`src/rtl/msg_seq_pkg.sv`:
```
// Shared definitions for the 7-segment message path.
//
// Holds the sequencer state type, the default character code width and the
// character code map. The same codes are decoded by the downstream
// char-to-segment encoder, so the two must stay in lock-step.
//
// Code map: 0 = blank, 1 = decimal point, 2..27 = letters A..Z.

package msg_seq_pkg;

    localparam int unsigned MSG_CHAR_W = 5;

    typedef enum logic [1:0] {
        StIdle,
        StShow,
        StGap
    } msg_state_e;

    localparam logic [MSG_CHAR_W-1:0] CH_BLANK = 5'd0;
    localparam logic [MSG_CHAR_W-1:0] CH_DP    = 5'd1;
    localparam logic [MSG_CHAR_W-1:0] CH_A     = 5'd2;
    localparam logic [MSG_CHAR_W-1:0] CH_B     = 5'd3;
    localparam logic [MSG_CHAR_W-1:0] CH_C     = 5'd4;
    localparam logic [MSG_CHAR_W-1:0] CH_D     = 5'd5;
    localparam logic [MSG_CHAR_W-1:0] CH_E     = 5'd6;
    localparam logic [MSG_CHAR_W-1:0] CH_F     = 5'd7;
    localparam logic [MSG_CHAR_W-1:0] CH_G     = 5'd8;
    localparam logic [MSG_CHAR_W-1:0] CH_H     = 5'd9;
    localparam logic [MSG_CHAR_W-1:0] CH_I     = 5'd10;
    localparam logic [MSG_CHAR_W-1:0] CH_J     = 5'd11;
    localparam logic [MSG_CHAR_W-1:0] CH_K     = 5'd12;
    localparam logic [MSG_CHAR_W-1:0] CH_L     = 5'd13;
    localparam logic [MSG_CHAR_W-1:0] CH_M     = 5'd14;
    localparam logic [MSG_CHAR_W-1:0] CH_N     = 5'd15;
    localparam logic [MSG_CHAR_W-1:0] CH_O     = 5'd16;
    localparam logic [MSG_CHAR_W-1:0] CH_P     = 5'd17;
    localparam logic [MSG_CHAR_W-1:0] CH_Q     = 5'd18;
    localparam logic [MSG_CHAR_W-1:0] CH_R     = 5'd19;
    localparam logic [MSG_CHAR_W-1:0] CH_S     = 5'd20;
    localparam logic [MSG_CHAR_W-1:0] CH_T     = 5'd21;
    localparam logic [MSG_CHAR_W-1:0] CH_U     = 5'd22;
    localparam logic [MSG_CHAR_W-1:0] CH_V     = 5'd23;
    localparam logic [MSG_CHAR_W-1:0] CH_W     = 5'd24;
    localparam logic [MSG_CHAR_W-1:0] CH_X     = 5'd25;
    localparam logic [MSG_CHAR_W-1:0] CH_Y     = 5'd26;
    localparam logic [MSG_CHAR_W-1:0] CH_Z     = 5'd27;

endpackage

```
`src/rtl/msg_sequencer_prescaler.sv`:
```
// msg_prescaler: tick generator for the message sequencer.
//
// Ports:
//   clk, rst_n  clock, asynchronous active-low reset
//   en          count enable; counter held at 0 while low
//   clear       synchronous counter clear
//   div         tick period minus 1, in clk cycles
//   tick        high in every cycle where cnt >= div
//
// The >= compare (not ==) means a div that shrinks below the running count
// produces an immediate tick instead of waiting for the counter to wrap.

module msg_prescaler #(
    parameter int unsigned DIV_W = 24
) (
    input  logic             clk,
    input  logic             rst_n,
    input  logic             en,
    input  logic             clear,
    input  logic [DIV_W-1:0] div,
    output logic             tick
);

    logic [DIV_W-1:0] cnt_q, cnt_d;

    assign tick = en && (cnt_q >= div);

    always_comb begin
        cnt_d = cnt_q + 1'b1;
        if (clear || !en || tick) begin
            cnt_d = '0;
        end
    end

    always_ff @(posedge clk or negedge rst_n) begin
        if (!rst_n) begin
            cnt_q <= '0;
        end else begin
            cnt_q <= cnt_d;
        end
    end

endmodule

```
`src/rtl/msg_sequencer.sv`:
```
// msg_sequencer: steps through a host-loaded message of character codes.
//
// Each character is shown for SHOW_TICKS prescaler ticks, followed by
// GAP_TICKS blank ticks so repeated letters stay distinguishable. The
// current code feeds the downstream char-to-segment encoder.
//
// Ports:
//   clk, rst_n  clock, asynchronous active-low reset
//   run         enable sequencing; low forces IDLE with index 0
//   clr         empty the buffer, clear overflow, force IDLE (beats wr_en)
//   wr_en       append wr_data at mem[length]
//   wr_data     character code to append
//   div         prescaler tick period minus 1
//   char_code   current character (held during the gap)
//   blank       1 = display off
//   step        pulse in the first cycle a character is shown
//   wrap        pulse with step when index 0 starts
//   overflow    sticky: a write hit a full buffer
//   length      number of stored characters
//
// Optional build macro MSG_SEQUENCER_ONESHOT_EN adds:
//   oneshot     stop after the last character instead of wrapping
//   done        set when a one-shot pass finishes; cleared by run low or clr
//
// All outputs come straight from registers.

module msg_sequencer
    import msg_seq_pkg::*;
#(
    parameter int unsigned DEPTH      = 16,
    parameter int unsigned CHAR_W     = MSG_CHAR_W,
    parameter int unsigned DIV_W      = 24,
    parameter int unsigned SHOW_TICKS = 4,
    parameter int unsigned GAP_TICKS  = 1
) (
    input  logic                    clk,
    input  logic                    rst_n,
    input  logic                    run,
    input  logic                    clr,
    input  logic                    wr_en,
    input  logic [CHAR_W-1:0]       wr_data,
    input  logic [DIV_W-1:0]        div,
`ifdef MSG_SEQUENCER_ONESHOT_EN
    input  logic                    oneshot,
    output logic                    done,
`endif
    output logic [CHAR_W-1:0]       char_code,
    output logic                    blank,
    output logic                    step,
    output logic                    wrap,
    output logic                    overflow,
    output logic [$clog2(DEPTH):0]  length
);

    localparam int unsigned IDX_W  = $clog2(DEPTH);
    localparam int unsigned LEN_W  = $clog2(DEPTH) + 1;
    localparam int unsigned TMAX   = (SHOW_TICKS > GAP_TICKS) ? SHOW_TICKS : GAP_TICKS;
    localparam int unsigned TCNT_W = (TMAX > 1) ? $clog2(TMAX) : 1;

    localparam logic [TCNT_W-1:0] SHOW_LAST = TCNT_W'(SHOW_TICKS - 1);
    localparam logic [TCNT_W-1:0] GAP_LAST  = TCNT_W'((GAP_TICKS > 0) ? GAP_TICKS - 1 : 0);
    localparam logic [LEN_W-1:0]  FULL      = LEN_W'(DEPTH);

    // Message buffer
    logic [CHAR_W-1:0] mem_q [DEPTH];
    logic [LEN_W-1:0]  length_q;
    logic              overflow_q;

    always_ff @(posedge clk or negedge rst_n) begin
        if (!rst_n) begin
            length_q   <= '0;
            overflow_q <= 1'b0;
            for (int i = 0; i < int'(DEPTH); i++) begin
                mem_q[i] <= '0;
            end
        end else if (clr) begin
            length_q   <= '0;
            overflow_q <= 1'b0;
        end else if (wr_en) begin
            if (length_q == FULL) begin
                overflow_q <= 1'b1;
            end else begin
                mem_q[length_q[IDX_W-1:0]] <= wr_data;
                length_q                   <= length_q + 1'b1;
            end
        end
    end

    // Sequencer state
    msg_state_e        state_q, state_d;
    logic [IDX_W-1:0]  index_q, index_d;
    logic [TCNT_W-1:0] tcnt_q, tcnt_d;
    logic [CHAR_W-1:0] char_code_q, char_code_d;
    logic              blank_q, blank_d;
    logic              step_q, step_d;
    logic              wrap_q, wrap_d;

    logic              tick;
    logic              advance;
    logic              start_show;
    logic              oneshot_stop;
    logic              hold_idle;
    logic              stop_at_end;
    logic [LEN_W-1:0]  idx_inc;
    logic              is_last;

`ifdef MSG_SEQUENCER_ONESHOT_EN
    logic done_q, done_d;

    assign hold_idle   = done_q;
    assign stop_at_end = oneshot;
    assign done        = done_q;

    always_comb begin
        done_d = done_q;
        if (clr || !run) begin
            done_d = 1'b0;
        end else if (oneshot_stop) begin
            done_d = 1'b1;
        end
    end

    always_ff @(posedge clk or negedge rst_n) begin
        if (!rst_n) begin
            done_q <= 1'b0;
        end else begin
            done_q <= done_d;
        end
    end
`else
    assign hold_idle   = 1'b0;
    assign stop_at_end = 1'b0;
`endif

    // Compare against the live length so a shrunken message restarts at 0
    assign idx_inc = LEN_W'(index_q) + LEN_W'(1);
    assign is_last = (idx_inc >= length_q);

    always_comb begin
        state_d      = state_q;
        index_d      = index_q;
        tcnt_d       = tcnt_q;
        char_code_d  = char_code_q;
        step_d       = 1'b0;
        wrap_d       = 1'b0;
        advance      = 1'b0;
        start_show   = 1'b0;
        oneshot_stop = 1'b0;

        if (clr || !run || (length_q == '0)) begin
            state_d = StIdle;
            index_d = '0;
            tcnt_d  = '0;
        end else begin
            case (state_q)
                StIdle: begin
                    if (!hold_idle) begin
                        start_show = 1'b1;
                        index_d    = '0;
                    end
                end
                StShow: begin
                    if (tick) begin
                        if (tcnt_q == SHOW_LAST) begin
                            tcnt_d = '0;
                            if (GAP_TICKS == 0) begin
                                advance = 1'b1;
                            end else begin
                                state_d = StGap;
                            end
                        end else begin
                            tcnt_d = tcnt_q + 1'b1;
                        end
                    end
                end
                StGap: begin
                    if (tick) begin
                        if (tcnt_q == GAP_LAST) begin
                            tcnt_d  = '0;
                            advance = 1'b1;
                        end else begin
                            tcnt_d = tcnt_q + 1'b1;
                        end
                    end
                end
                default: begin
                    state_d = StIdle;
                    index_d = '0;
                    tcnt_d  = '0;
                end
            endcase

            if (advance) begin
                if (stop_at_end && is_last) begin
                    oneshot_stop = 1'b1;
                    state_d      = StIdle;
                    index_d      = '0;
                end else begin
                    start_show = 1'b1;
                    index_d    = is_last ? '0 : index_q + 1'b1;
                end
            end
        end

        if (start_show) begin
            state_d     = StShow;
            step_d      = 1'b1;
            wrap_d      = (index_d == '0);
            char_code_d = mem_q[index_d];
        end

        blank_d = (state_d != StShow);
    end

    always_ff @(posedge clk or negedge rst_n) begin
        if (!rst_n) begin
            state_q     <= StIdle;
            index_q     <= '0;
            tcnt_q      <= '0;
            char_code_q <= '0;
            blank_q     <= 1'b1;
            step_q      <= 1'b0;
            wrap_q      <= 1'b0;
        end else begin
            state_q     <= state_d;
            index_q     <= index_d;
            tcnt_q      <= tcnt_d;
            char_code_q <= char_code_d;
            blank_q     <= blank_d;
            step_q      <= step_d;
            wrap_q      <= wrap_d;
        end
    end

    // Prescaler is held at 0 in IDLE, so SHOW always starts with a fresh count
    msg_prescaler #(
        .DIV_W (DIV_W)
    ) u_prescaler (
        .clk   (clk),
        .rst_n (rst_n),
        .en    (state_q != StIdle),
        .clear (state_d == StIdle),
        .div   (div),
        .tick  (tick)
    );

    assign char_code = char_code_q;
    assign blank     = blank_q;
    assign step      = step_q;
    assign wrap      = wrap_q;
    assign overflow  = overflow_q;
    assign length    = length_q;

endmodule
```
`config.mk`:
```
export PLATFORM = ihp-sg13g2
export DESIGN_NAME = msg_sequencer
export DESIGN_NICKNAME = d
export VERILOG_FILES = /design/src/rtl/msg_seq_pkg.sv /design/src/rtl/msg_sequencer_prescaler.sv /design/src/rtl/msg_sequencer.sv
export SDC_FILE = /design/constraint.sdc
export NUM_CORES = 1
export LEC_CHECK = 0
export BUFFER_PORTS_ARGS = -buffer_cell sg13g2_buf_2
export CELL_PAD_IN_SITES_DETAIL_PLACEMENT = 1
export CELL_PAD_IN_SITES_GLOBAL_PLACEMENT = 1
export CORE_MARGIN = 30
export CORE_UTILIZATION = 40
export DETAILED_ROUTE_END_ITERATION = 6
export GPL_TIMING_DRIVEN = 0
export PLACE_DENSITY_LB_ADDON = 0.1
export SLEW_MARGIN = 20
export SYNTH_ARGS = -nofsm -noshare
export SYNTH_HDL_FRONTEND = slang
export SYNTH_SLANG_ARGS = --single-unit
```
`constraint.sdc`:
```
create_clock -name clk -period 3.3 [get_ports clk]
set_input_delay 0.33 -clock clk [delete_from_list [all_inputs] [get_ports clk]]
set_output_delay 0.33 -clock clk [all_outputs]
set_load 0.02 [all_outputs]
```
==> metrics.txt, run 1 <==
Metal2 wire length=14,800 um; clock network power share=between 40 and 50%; Yosys warnings=1; Buf/Inv on CP=5; Netlist cell types=35; CP dominant cell by count=a221oi_1; total of max-cap violations=0; Critical Path Max Stage Delay=0.28 ns; Post-Route WL=between 20,000 and 30,000 um; Worst Hold Slack=0.103 ns; commonest non-fill, non-tap cell in the layout=dfrbpq_1; antenna-violating nets left=0; port bufs=40; status=complete, but fails checks; VDD IR max=between 0.008 and 0.009 V; Max Freq=about 360 MHz; DRT Pass-1 Iters=6; WHS Path Cells=2; Total GRT Usage=between 6 and 7%; Worst Hold Class=input port to register; nets=809; post-layout min period=~2.8 ns; max-fanout violation count=1; post-CTS resize count=0; critical path, cell by cell=buf_2 -> xnor2_1 -> nand4_1 -> a221oi_1 -> and2_1 -> a21oi_1 -> a221oi_1 -> a21o_1 -> buf_2 -> buf_4 -> buf_1 -> inv_2 -> mux2_1 -> a221oi_1 -> o21ai_1; CTS Sinks=approximately 130; leading area contributor after synthesis=dfrbpq_1; power per cell area=309 mW/mm2; worst r2r src=u_prescaler.cnt_q[8]$_DFF_PN0_; Sequential Power Share=approximately 50%; CP Capture Type=register; Initial Utilization=between 40% and 50%; slew margin rel.=63.2%; Hold Crit Endpoint=length[1]$_DFFE_PN0P_; Worst-path clk slew=0.02 ns; routed wl Metal4=230 um; Post-CTS Hold Fix Bufs=0; wire length per cell=around 35 um; switch share=about 17%; CP arrival=around 3.1 ns; final hold vios=0; Slew @ Worst Pin=approximately 0.9 ns; diode count=0; Post-DP Area=0.0131 mm2; most frequent cells in the layout=dfrbpq_1 (126), mux2_1 (98), buf_1 (71); synthesized flop and latch total=126; post-route cell area=around 0.015 mm2; crit-path leading delay family=compound AO/OA/AOI/OAI gates; Crit Path Category=register to register; row cnt=between 40 and 50; Tapcells=0; Levels on crit path=15; Layout area overhead=17.8%; largest net degree at the start of global routing=17; Crit path required time=roughly 3.6 ns; Core Region=a little over 0.03 mm2; Worst setup SP type=register; antenna violations before repair=0; wire length on Metal3=roughly 12,000 um; drt initial violations=212; vias in the first global route=approximately 5,600; post-synthesis sequential area ratio=about 50%; first-pass GRT wire length=41,300 um; H-tree levels=5; Worst R2R Setup Slack=roughly 0.49 ns; Clock Latency Late Sink=about 0.38 ns; Power Internal=~3.8 mW; Clock Tree Root=buf_8; syn avg cell area=just under 20 um2; full die area=approximately 0.056 mm2; LEAKAGE=~1000 nW; GR Overflow Total=0; chip width=236 um; Post-CTS Setup Inserts=0; RD Place Congestion=0.510; RSZ-0062 raised after global routing=false; crit share post-route=a little under nine tenths; Post-Route Setup TNS=0 ns; critical path's slowest cell=a221oi_1; CP Max Fanout=8; clk buf depth=3; Mapped Area=roughly 0.012 mm2; Syn Inst Count=640; DP Wirelength=between 20,000 and 25,000 um; TritonCTS Buffers=49; fraction of layout cells with a size suffix above 1=between 15 and 20%; Residual DRC=0; Switch Pwr=744 uW; failing checks=fanout limit; I/O pin count=48; reg2reg end=char_code[3]$_DFFE_PN0P_; Finish-stage setup viols=0; fillers=between 1,500 and 2,000; Synth area leaders=dfrbpq_1 (50%), mux2_1 (14%), mux4_1 (4.6%); worst hold start=clr; Worst R2R Path Depth=15; post-synth top area share=about half; Vias/cell=6.58; die height=~240 um; CTS tree=done; Synthesized Nets=674; DR vias=around 5,000; Setup Skew=roughly 0.017 ns; Comb pwr share=under 10%; Pins Over Slew Limit=0
-- how the worst max path moves through the flow --
stage | startpoint | endpoint | slack, ns
after floorplan | div[23] | char_code[3]$_DFFE_PN0P_ | 1.23
after global placement | div[15] | char_code[3]$_DFFE_PN0P_ | 0.69
after detailed placement | div[11] | char_code[3]$_DFFE_PN0P_ | 0.36
after CTS | u_prescaler.cnt_q[8]$_DFF_PN0_ | char_code[3]$_DFFE_PN0P_ | 0.46
after global routing | u_prescaler.cnt_q[8]$_DFF_PN0_ | char_code[3]$_DFFE_PN0P_ | 0.27
final | u_prescaler.cnt_q[8]$_DFF_PN0_ | char_code[3]$_DFFE_PN0P_ | 0.49
-- metrics by stage --
| stage | setup slack, ns | instances | power [mW] | utilization [%] |
|---|---|---|---|---|
| global placement | 0.690 | 680 | 2.48 | 41.8 |
| finish | 0.492 | 775 | 4.50 | 47.8 |
| floorplan | 1.23 | 640 | 2.39 | - |
| global route | 0.269 | 775 | 4.64 | 47.8 |
| detailed placement | 0.357 | 724 | 2.50 | 42.9 |
| CTS | 0.456 | 775 | 4.53 | 47.8 |
-- metal layers --
layer | track usage (%) | part of all wire [%] | vias to the layer above
Metal5 | 0 | 0 | -
Metal4 | 0.0946 | 0.86 | 0
Metal2 | 16.8 | 55 | 2461
Metal1 | - | - | 2605
Metal3 | 10.2 | 44 | 33
-- final cells by class --
cell class / count / area (um2) / area share, %
flip-flops and latches: 126 / 6170 / 42.4
multi-input cells: 441 / 5620 / 38.6
clock buffers: 49 / 1500 / 10.3
repair buffers: 84 / 682 / 4.68
plain buffers: 45 / 428 / 2.94
inverters: 28 / 156 / 1.07
clock inverters: 2 / 10.9 / 0.0747
-- sequential cells by signal, summed over array words and instances (netlist names), 2 cells and up --
register,cells
index_q,4
mem_q,80
u_prescaler.cnt_q,24
length,5
char_code,5
tcnt_q,2
state_q,2
-- power by group through the flow --
stage	Sequential (mW)	Combinational, mW	Clock [mW]
2_1_floorplan	2.26	0.131	0
3_3_place_gp	2.26	0.228	0
3_5_place_dp	2.25	0.243	0
4_1_cts	2.24	0.246	2.04
5_1_grt	2.25	0.267	2.13
6_report	2.24	0.242	2.02
-- Yosys cell counts --
| cell | instances |
|---|---|
| a21o_1 | 11 |
| a21oi_1 | 20 |
| a221oi_1 | 11 |
| a22oi_1 | 7 |
| and2_1 | 13 |
| and2_2 | 2 |
| and3_1 | 5 |
| and4_1 | 3 |
| buf_1 | 27 |
| buf_2 | 12 |
| buf_4 | 2 |
| buf_8 | 4 |
| dfrbpq_1 | 126 |
| inv_1 | 26 |
| inv_2 | 2 |
| mux2_1 | 98 |
| mux4_1 | 15 |
| nand2_1 | 34 |
| nand2b_1 | 31 |
| nand3_1 | 16 |
| nand3b_1 | 5 |
| nand4_1 | 6 |
| nor2_1 | 61 |
| nor2_2 | 2 |
| nor2b_1 | 10 |
| nor3_1 | 9 |
| nor3_2 | 3 |
| nor4_1 | 6 |
| nor4_2 | 2 |
| o21ai_1 | 22 |
| or2_1 | 7 |
| or3_1 | 3 |
| or4_1 | 1 |
| xnor2_1 | 24 |
| xor2_1 | 14 |
-- cell families after synthesis --
family / count (synthesis) / synth area share, %
buffers and inverters: 73 / 4.72
DFF: 126 / 49.9
xor gates and xnor gates: 38 / 4.46
AOI/OAI and AO/OA: 71 / 6.11
muxes: 113 / 19.0
and+or+nand+nor: 219 / 15.8
No activity file was read; power rests on OpenSTA's default activity.
==> inputs of run 2 (changes only) <==
--- a/config.mk
+++ b/config.mk
@@ -8,6 +8,7 @@
 export BUFFER_PORTS_ARGS = -buffer_cell sg13g2_buf_2
 export CELL_PAD_IN_SITES_DETAIL_PLACEMENT = 1
 export CELL_PAD_IN_SITES_GLOBAL_PLACEMENT = 1
+export CORE_ASPECT_RATIO = 1.75
 export CORE_MARGIN = 30
 export CORE_UTILIZATION = 40
 export DETAILED_ROUTE_END_ITERATION = 6
==> run 2 against run 1 <==
Against the previous run: the run still ends with fanout limit unresolved; first-iteration DRC count grew 63%; global-route usage increased by 0.15 points; critical path depth did not move; die area up 1.5%; worst setup slack improved by 0.020 ns; cell area about the same; count of clock-buffer cells in the layout stayed put; sequential share of layout area hardly changed; combinational power barely moved; sequential power barely moved; highest routed layer is now Metal5.
==> metrics.txt, run 2 (synthesis results as in run 1) <==
status=complete, but fails checks; failing checks=fanout limit; Critical Path Max Stage Delay=around 0.33 ns; Worst setup SP type=register; port bufs=40; drt initial violations=345; power per cell area=between 300 and 400 mW/mm2; Pins Over Slew Limit=0; Clock Latency Late Sink=~0.37 ns; Layout area overhead=17.7%; row cnt=between 60 and 70; CTS tree=done; Crit Path Category=register to register; switch share=around 17%; Metal2 Use GR=roughly a fifth; Post-Layout Cell Count=approximately 770; critical path, cell by cell=xor2_1 -> nor3_2 -> nand4_1 -> a221oi_1 -> a21oi_1 -> and2_1 -> buf_2 -> mux2_1 -> buf_2 -> buf_8 -> buf_1 -> mux2_1 -> mux2_1 -> a221oi_1 -> o21ai_1; crit share post-route=between 80% and 90%; CP dominant cell by count=mux2_1; Worst Hold Slack=0.119 ns; Crit path required time=roughly 3.5 ns; Post-CTS Hold Fix Bufs=0; fraction of layout cells with a size suffix above 1=around 15%; DP Wirelength=roughly 22,000 um; Biggest register=mem_q; Residual DRC=0; clk buf depth=3; Sequential Power Share=a little under 50%; total of max-cap violations=0; critical path's slowest cell=buf_1; CTS Sinks=approximately 130; full die area=about 0.056 mm2; post-CTS resize count=0; LEAKAGE=roughly 1000 nW; final hold vios=0; Comb pwr share=5.4%; post-layout min period=between 2 and 3 ns; slew margin rel.=about 56%; H-tree levels=5; first-pass GRT wire length=approximately 42,000 um; CP arrival=roughly 3.0 ns; commonest non-fill, non-tap cell in the layout=dfrbpq_1; TritonCTS Buffers=a little under 50; Vias/cell=6.72; Worst Hold Class=input port to register; diode count=0; antenna violations before repair=0; max reg flops=80; max-fanout violation count=1; vias in the first global route=about 5,500; Finish-stage setup viols=0; RSZ-0062 raised after global routing=false; worst slack, placed=around 0.32 ns; GR peak layer=Metal2; Metal3 Use GR=approximately 8.4%; CP Capture Type=register; Core Region=0.0305 mm2; die height=about 290 um; DRT Pass-1 Iters=4; Post-Route Setup TNS=0 ns; RD Place Congestion=between 0.5 and 0.6; CP Max Fanout=8; Initial Utilization=40.5%; Clock Tree Root=buf_8; Switch Pwr=747 uW; GR Overflow Total=0; Post-CTS Setup Inserts=0; global routing Metal4 resource utilization=less than 1%; I/O pin count=48; Power Internal=approximately 3.8 mW; Total GRT Usage=under 10%; wire length per cell=about 36 um; placed cell count=about 720; DR vias=5,205; Max Freq=359 MHz; top flop regs=mem_q x80, u_prescaler.cnt_q x24; nets=808; Post-Route WL=around 28,000 um; clock network power share=between 40% and 50%; Worst-path clk slew=0.02 ns; chip width=around 190 um; Final Worst Setup Slack=around 0.5 ns; antenna-violating nets left=0; Setup Skew=approximately 0.010 ns; Tapcells=0; VDD IR max=0.00546 V; most frequent cells in the layout=dfrbpq_1 (126), mux2_1 (98), buf_1 (70); largest net degree at the start of global routing=17; Slew @ Worst Pin=between 1 and 1.5 ns
## run 2: per-layer routing
layer / part of all wire (%) / routed length, um
Metal5: 0.0072 / 2
Metal4: 3.4 / 947
Metal3: 35 / 9800
Metal2: 61 / 17000
## run 2: cell type report
class                           instances  area (um2)
Multi-Input combinational cell        441        5620
Fill cell                            1973       16000
Buffer                                 45         428
Timing Repair Buffer                   83         675
Clock inverter                          2        10.9
Clock buffer                           49        1500
Inverter                               28         156
Sequential cell                       126        6170
## run 2: path summary, 6_finish.rpt
check                                                startpoint                       end  slack (ns)  cells after the start
worst min-delay path                                        clr     length[1]$_DFFE_PN0P_        0.12                      2
worst min register to register             overflow$_DFFE_PN0P_      overflow$_DFFE_PN0P_        0.29                      2
worst max register to register  u_prescaler.cnt_q[15]$_DFF_PN0_  char_code[3]$_DFFE_PN0P_        0.51                     15
max in group asynchronous                                 rst_n     mem_q[38]$_DFFE_PN0P_        2.35                      4
min in group asynchronous                                 rst_n     mem_q[48]$_DFFE_PN0P_        0.34                      2
worst max-delay path            u_prescaler.cnt_q[15]$_DFF_PN0_  char_code[3]$_DFFE_PN0P_        0.51                     15
## run 2: worst max-delay path, delay by kind of cell (launching register included)
kind	cells	cell delay, ns
buffers and inverters	4	0.63
DFF	1	0.22
and+or+nand+nor	3	0.47
xor gates and xnor gates	1	0.13
AOI/OAI and AO/OA	4	0.70
muxes	3	0.52
## run 2: stage by stage
stage               power [mW]  cell area, um2  util, %
floorplan                 2.39           12400        -
global placement          2.49           12700     41.7
detailed placement        2.50           13000     42.7
CTS                       4.53           14600     47.7
global route              4.63           14600     47.7
finish                    4.51           14600     47.7
## run 2: power groups by stage
stage	combinational (mW)	sequential, mW	clock (mW)
finish	0.243	2.24	2.03
global route	0.267	2.25	2.12
CTS	0.246	2.24	2.04
detailed placement	0.245	2.25	0
global placement	0.228	2.26	0
floorplan	0.131	2.26	0
==> inputs of run 3 (changes only) <==
==> constraint.sdc (replaced) <==
create_clock -name clk -period 2.55 [get_ports clk]
set_input_delay 0.255 -clock clk [delete_from_list [all_inputs] [get_ports clk]]
set_output_delay 0.255 -clock clk [all_outputs]
set_load 0.02 [all_outputs]
==> run 3 against run 2 <==
Against the previous run: the flow still finishes with violations (fanout limit); via count is 0.71% higher; count of clock-buffer cells in the layout stayed put; cell area is 1.5% higher; flip-flop and latch count stayed put; non-clock buffer count is 9 higher; critical endpoint unchanged; sequential power is 29% higher; critical path type unchanged; cell count is 1.2% higher; register-to-register slack worse by 0.41 ns.
==> metrics.txt, run 3 (synthesis results as in run 1) <==
full die area=between 0.05 and 0.06 mm2; Sequential Power Share=between 40% and 50%; Biggest register=mem_q; CTS tree=done; Final Worst Setup Slack=0.107 ns; DR vias=approximately 5,200; CP arrival=~2.7 ns; Crit Path Category=register to register; DRT Pass-1 Iters=4; Post-DP Area=roughly 0.013 mm2; Initial Utilization=between 40% and 50%; Worst R2R Path Depth=17; worst slack, placed=-0.359 ns; H-tree levels=5; Worst R2R Setup Slack=0.11 ns; post-layout min period=~2.4 ns; max-fanout violation count=1; placed cell count=roughly 720; Power Internal=slightly below 5 mW; clk buf depth=3; Worst setup SP type=register; wire length per cell=35.7 um; fraction of layout cells with a size suffix above 1=between 10% and 20%; Finished Core Util=between 40% and 50%; Post-CTS Hold Fix Bufs=0; Worst Hold Class=input port to register; worst r2r src=length[2]$_DFFE_PN0P_; Setup Skew=0.00550 ns; status=complete, but fails checks; Vias/cell=between 6 and 7; final hold vios=0; die height=roughly 300 um; Max Freq=about 410 MHz; nets=~820; commonest non-fill, non-tap cell in the layout=dfrbpq_1; failing checks=fanout limit; drt initial violations=292; LEAKAGE=around 1000 nW; CP Capture Type=register; Finish-stage setup viols=0; CTS Sinks=between 100 and 150; power per cell area=around 390 mW/mm2; post-route cell area=0.0148 mm2; Total GRT Usage=around 6.8%; Worst-path clk slew=0.02 ns; reg2reg end=char_code[3]$_DFFE_PN0P_; max reg flops=80; RSZ-0062 raised after global routing=false; diode count=0; Post-Layout Cell Count=about 780; Crit path required time=between 2 and 3 ns; Comb pwr share=~5.4%; Clock Tree Root=buf_8; switch share=16.6%; CP Max Fanout=8; Layout area overhead=19.5%; fillers=about 2,000; Core Region=slightly above 0.03 mm2; worst hold start=clr; WHS Path Cells=2; Residual DRC=0; total of max-cap violations=0; VDD IR max=roughly 0.0070 V; antenna violations before repair=0; vias in the first global route=5,493; top flop regs=mem_q x80, u_prescaler.cnt_q x24; clock network power share=44.9%; Post-Route Setup TNS=0 ns; most frequent cells in the layout=dfrbpq_1 (125), mux2_1 (97), buf_1 (67); DP Wirelength=21,600 um; Switch Pwr=slightly below 1 mW; Pins Over Slew Limit=0; I/O pin count=between 40 and 50; Overall Power=between 5 and 6 mW; row cnt=slightly above 60; Tapcells=0; TritonCTS Buffers=49; Post-Route WL=~28,000 um; RD Place Congestion=approximately 0.5; chip width=roughly 190 um; largest net degree at the start of global routing=17; Slew @ Worst Pin=~1.0 ns; GR Overflow Total=0; port bufs=40; antenna-violating nets left=0; Hold Crit Endpoint=length[1]$_DFFE_PN0P_; first-pass GRT wire length=approximately 42,000 um; crit share post-route=a little over nine tenths; slew margin rel.=about three fifths; Clock Latency Late Sink=~0.36 ns; Worst Hold Slack=around 0.041 ns
==> run 3: cell count changes in the layout (fill, tap and decap cells not counted), sizes merged <==
| cell | previous run | this run |
|---|---|---|
| buf | 177 | 186 |
==> run 3: what timing repair did <==
action / in CTS / in global routing
setup buffers: 3 / 9
pin swaps: 7 / 13
gates resized for setup: 10 / 24
setup endpoints to repair: 5 / 5
==> run 3: worst max-delay path by stage <==
stage	startpoint	end	slack, ns
floorplan	div[23]	char_code[3]$_DFFE_PN0P_	0.55
global placement	div[11]	char_code[3]$_DFFE_PN0P_	-0.05
detailed placement	div[11]	char_code[3]$_DFFE_PN0P_	-0.36
CTS	u_prescaler.cnt_q[19]$_DFF_PN0_	char_code[3]$_DFFE_PN0P_	0.002
global route	length[2]$_DFFE_PN0P_	char_code[3]$_DFFE_PN0P_	0.007
finish	length[2]$_DFFE_PN0P_	char_code[3]$_DFFE_PN0P_	0.11
==> run 3: worst max-delay path, cell delays in order (launching register included) <==
cell	delay (ns)
dfrbpq_1	0.20
buf_2	0.11
buf_4	0.10
nand3b_1	0.13
o21ai_1	0.14
a21oi_1	0.10
a21o_1	0.14
o21ai_1	0.19
buf_1	0.13
a221oi_1	0.04
a21o_1	0.12
buf_4	0.10
buf_4	0.10
buf_8	0.10
inv_4	0.06
mux2_1	0.18
a221oi_1	0.25
o21ai_1	0.11
==> run 3: layout make-up <==
cell class | instances | area, um2 | share of cell area [%]
flip-flops and latches | 126 | 6170 | 41.8
clock inverters | 2 | 10.9 | 0.0736
clock buffers | 49 | 1500 | 10.2
inverters | 28 | 160 | 1.08
repair buffers | 95 | 851 | 5.76
plain buffers | 42 | 419 | 2.84
multi-input cells | 441 | 5660 | 38.3
==> run 3: power groups by stage <==
stage / sequential, mW / combinational (mW) / clock [mW]
floorplan: 2.92 / 0.170 / 0
global placement: 2.92 / 0.295 / 0
detailed placement: 2.92 / 0.317 / 0
CTS: 2.90 / 0.320 / 2.64
global route: 2.91 / 0.348 / 2.74
finish: 2.90 / 0.316 / 2.62
==> run 3: routing by layer <==
metal / global-route usage (%) / wire, um
Metal2: 19.7 / 17000
Metal3: 8.42 / 9870
Metal4: 0.196 / 1140
Metal5: 0 / 0
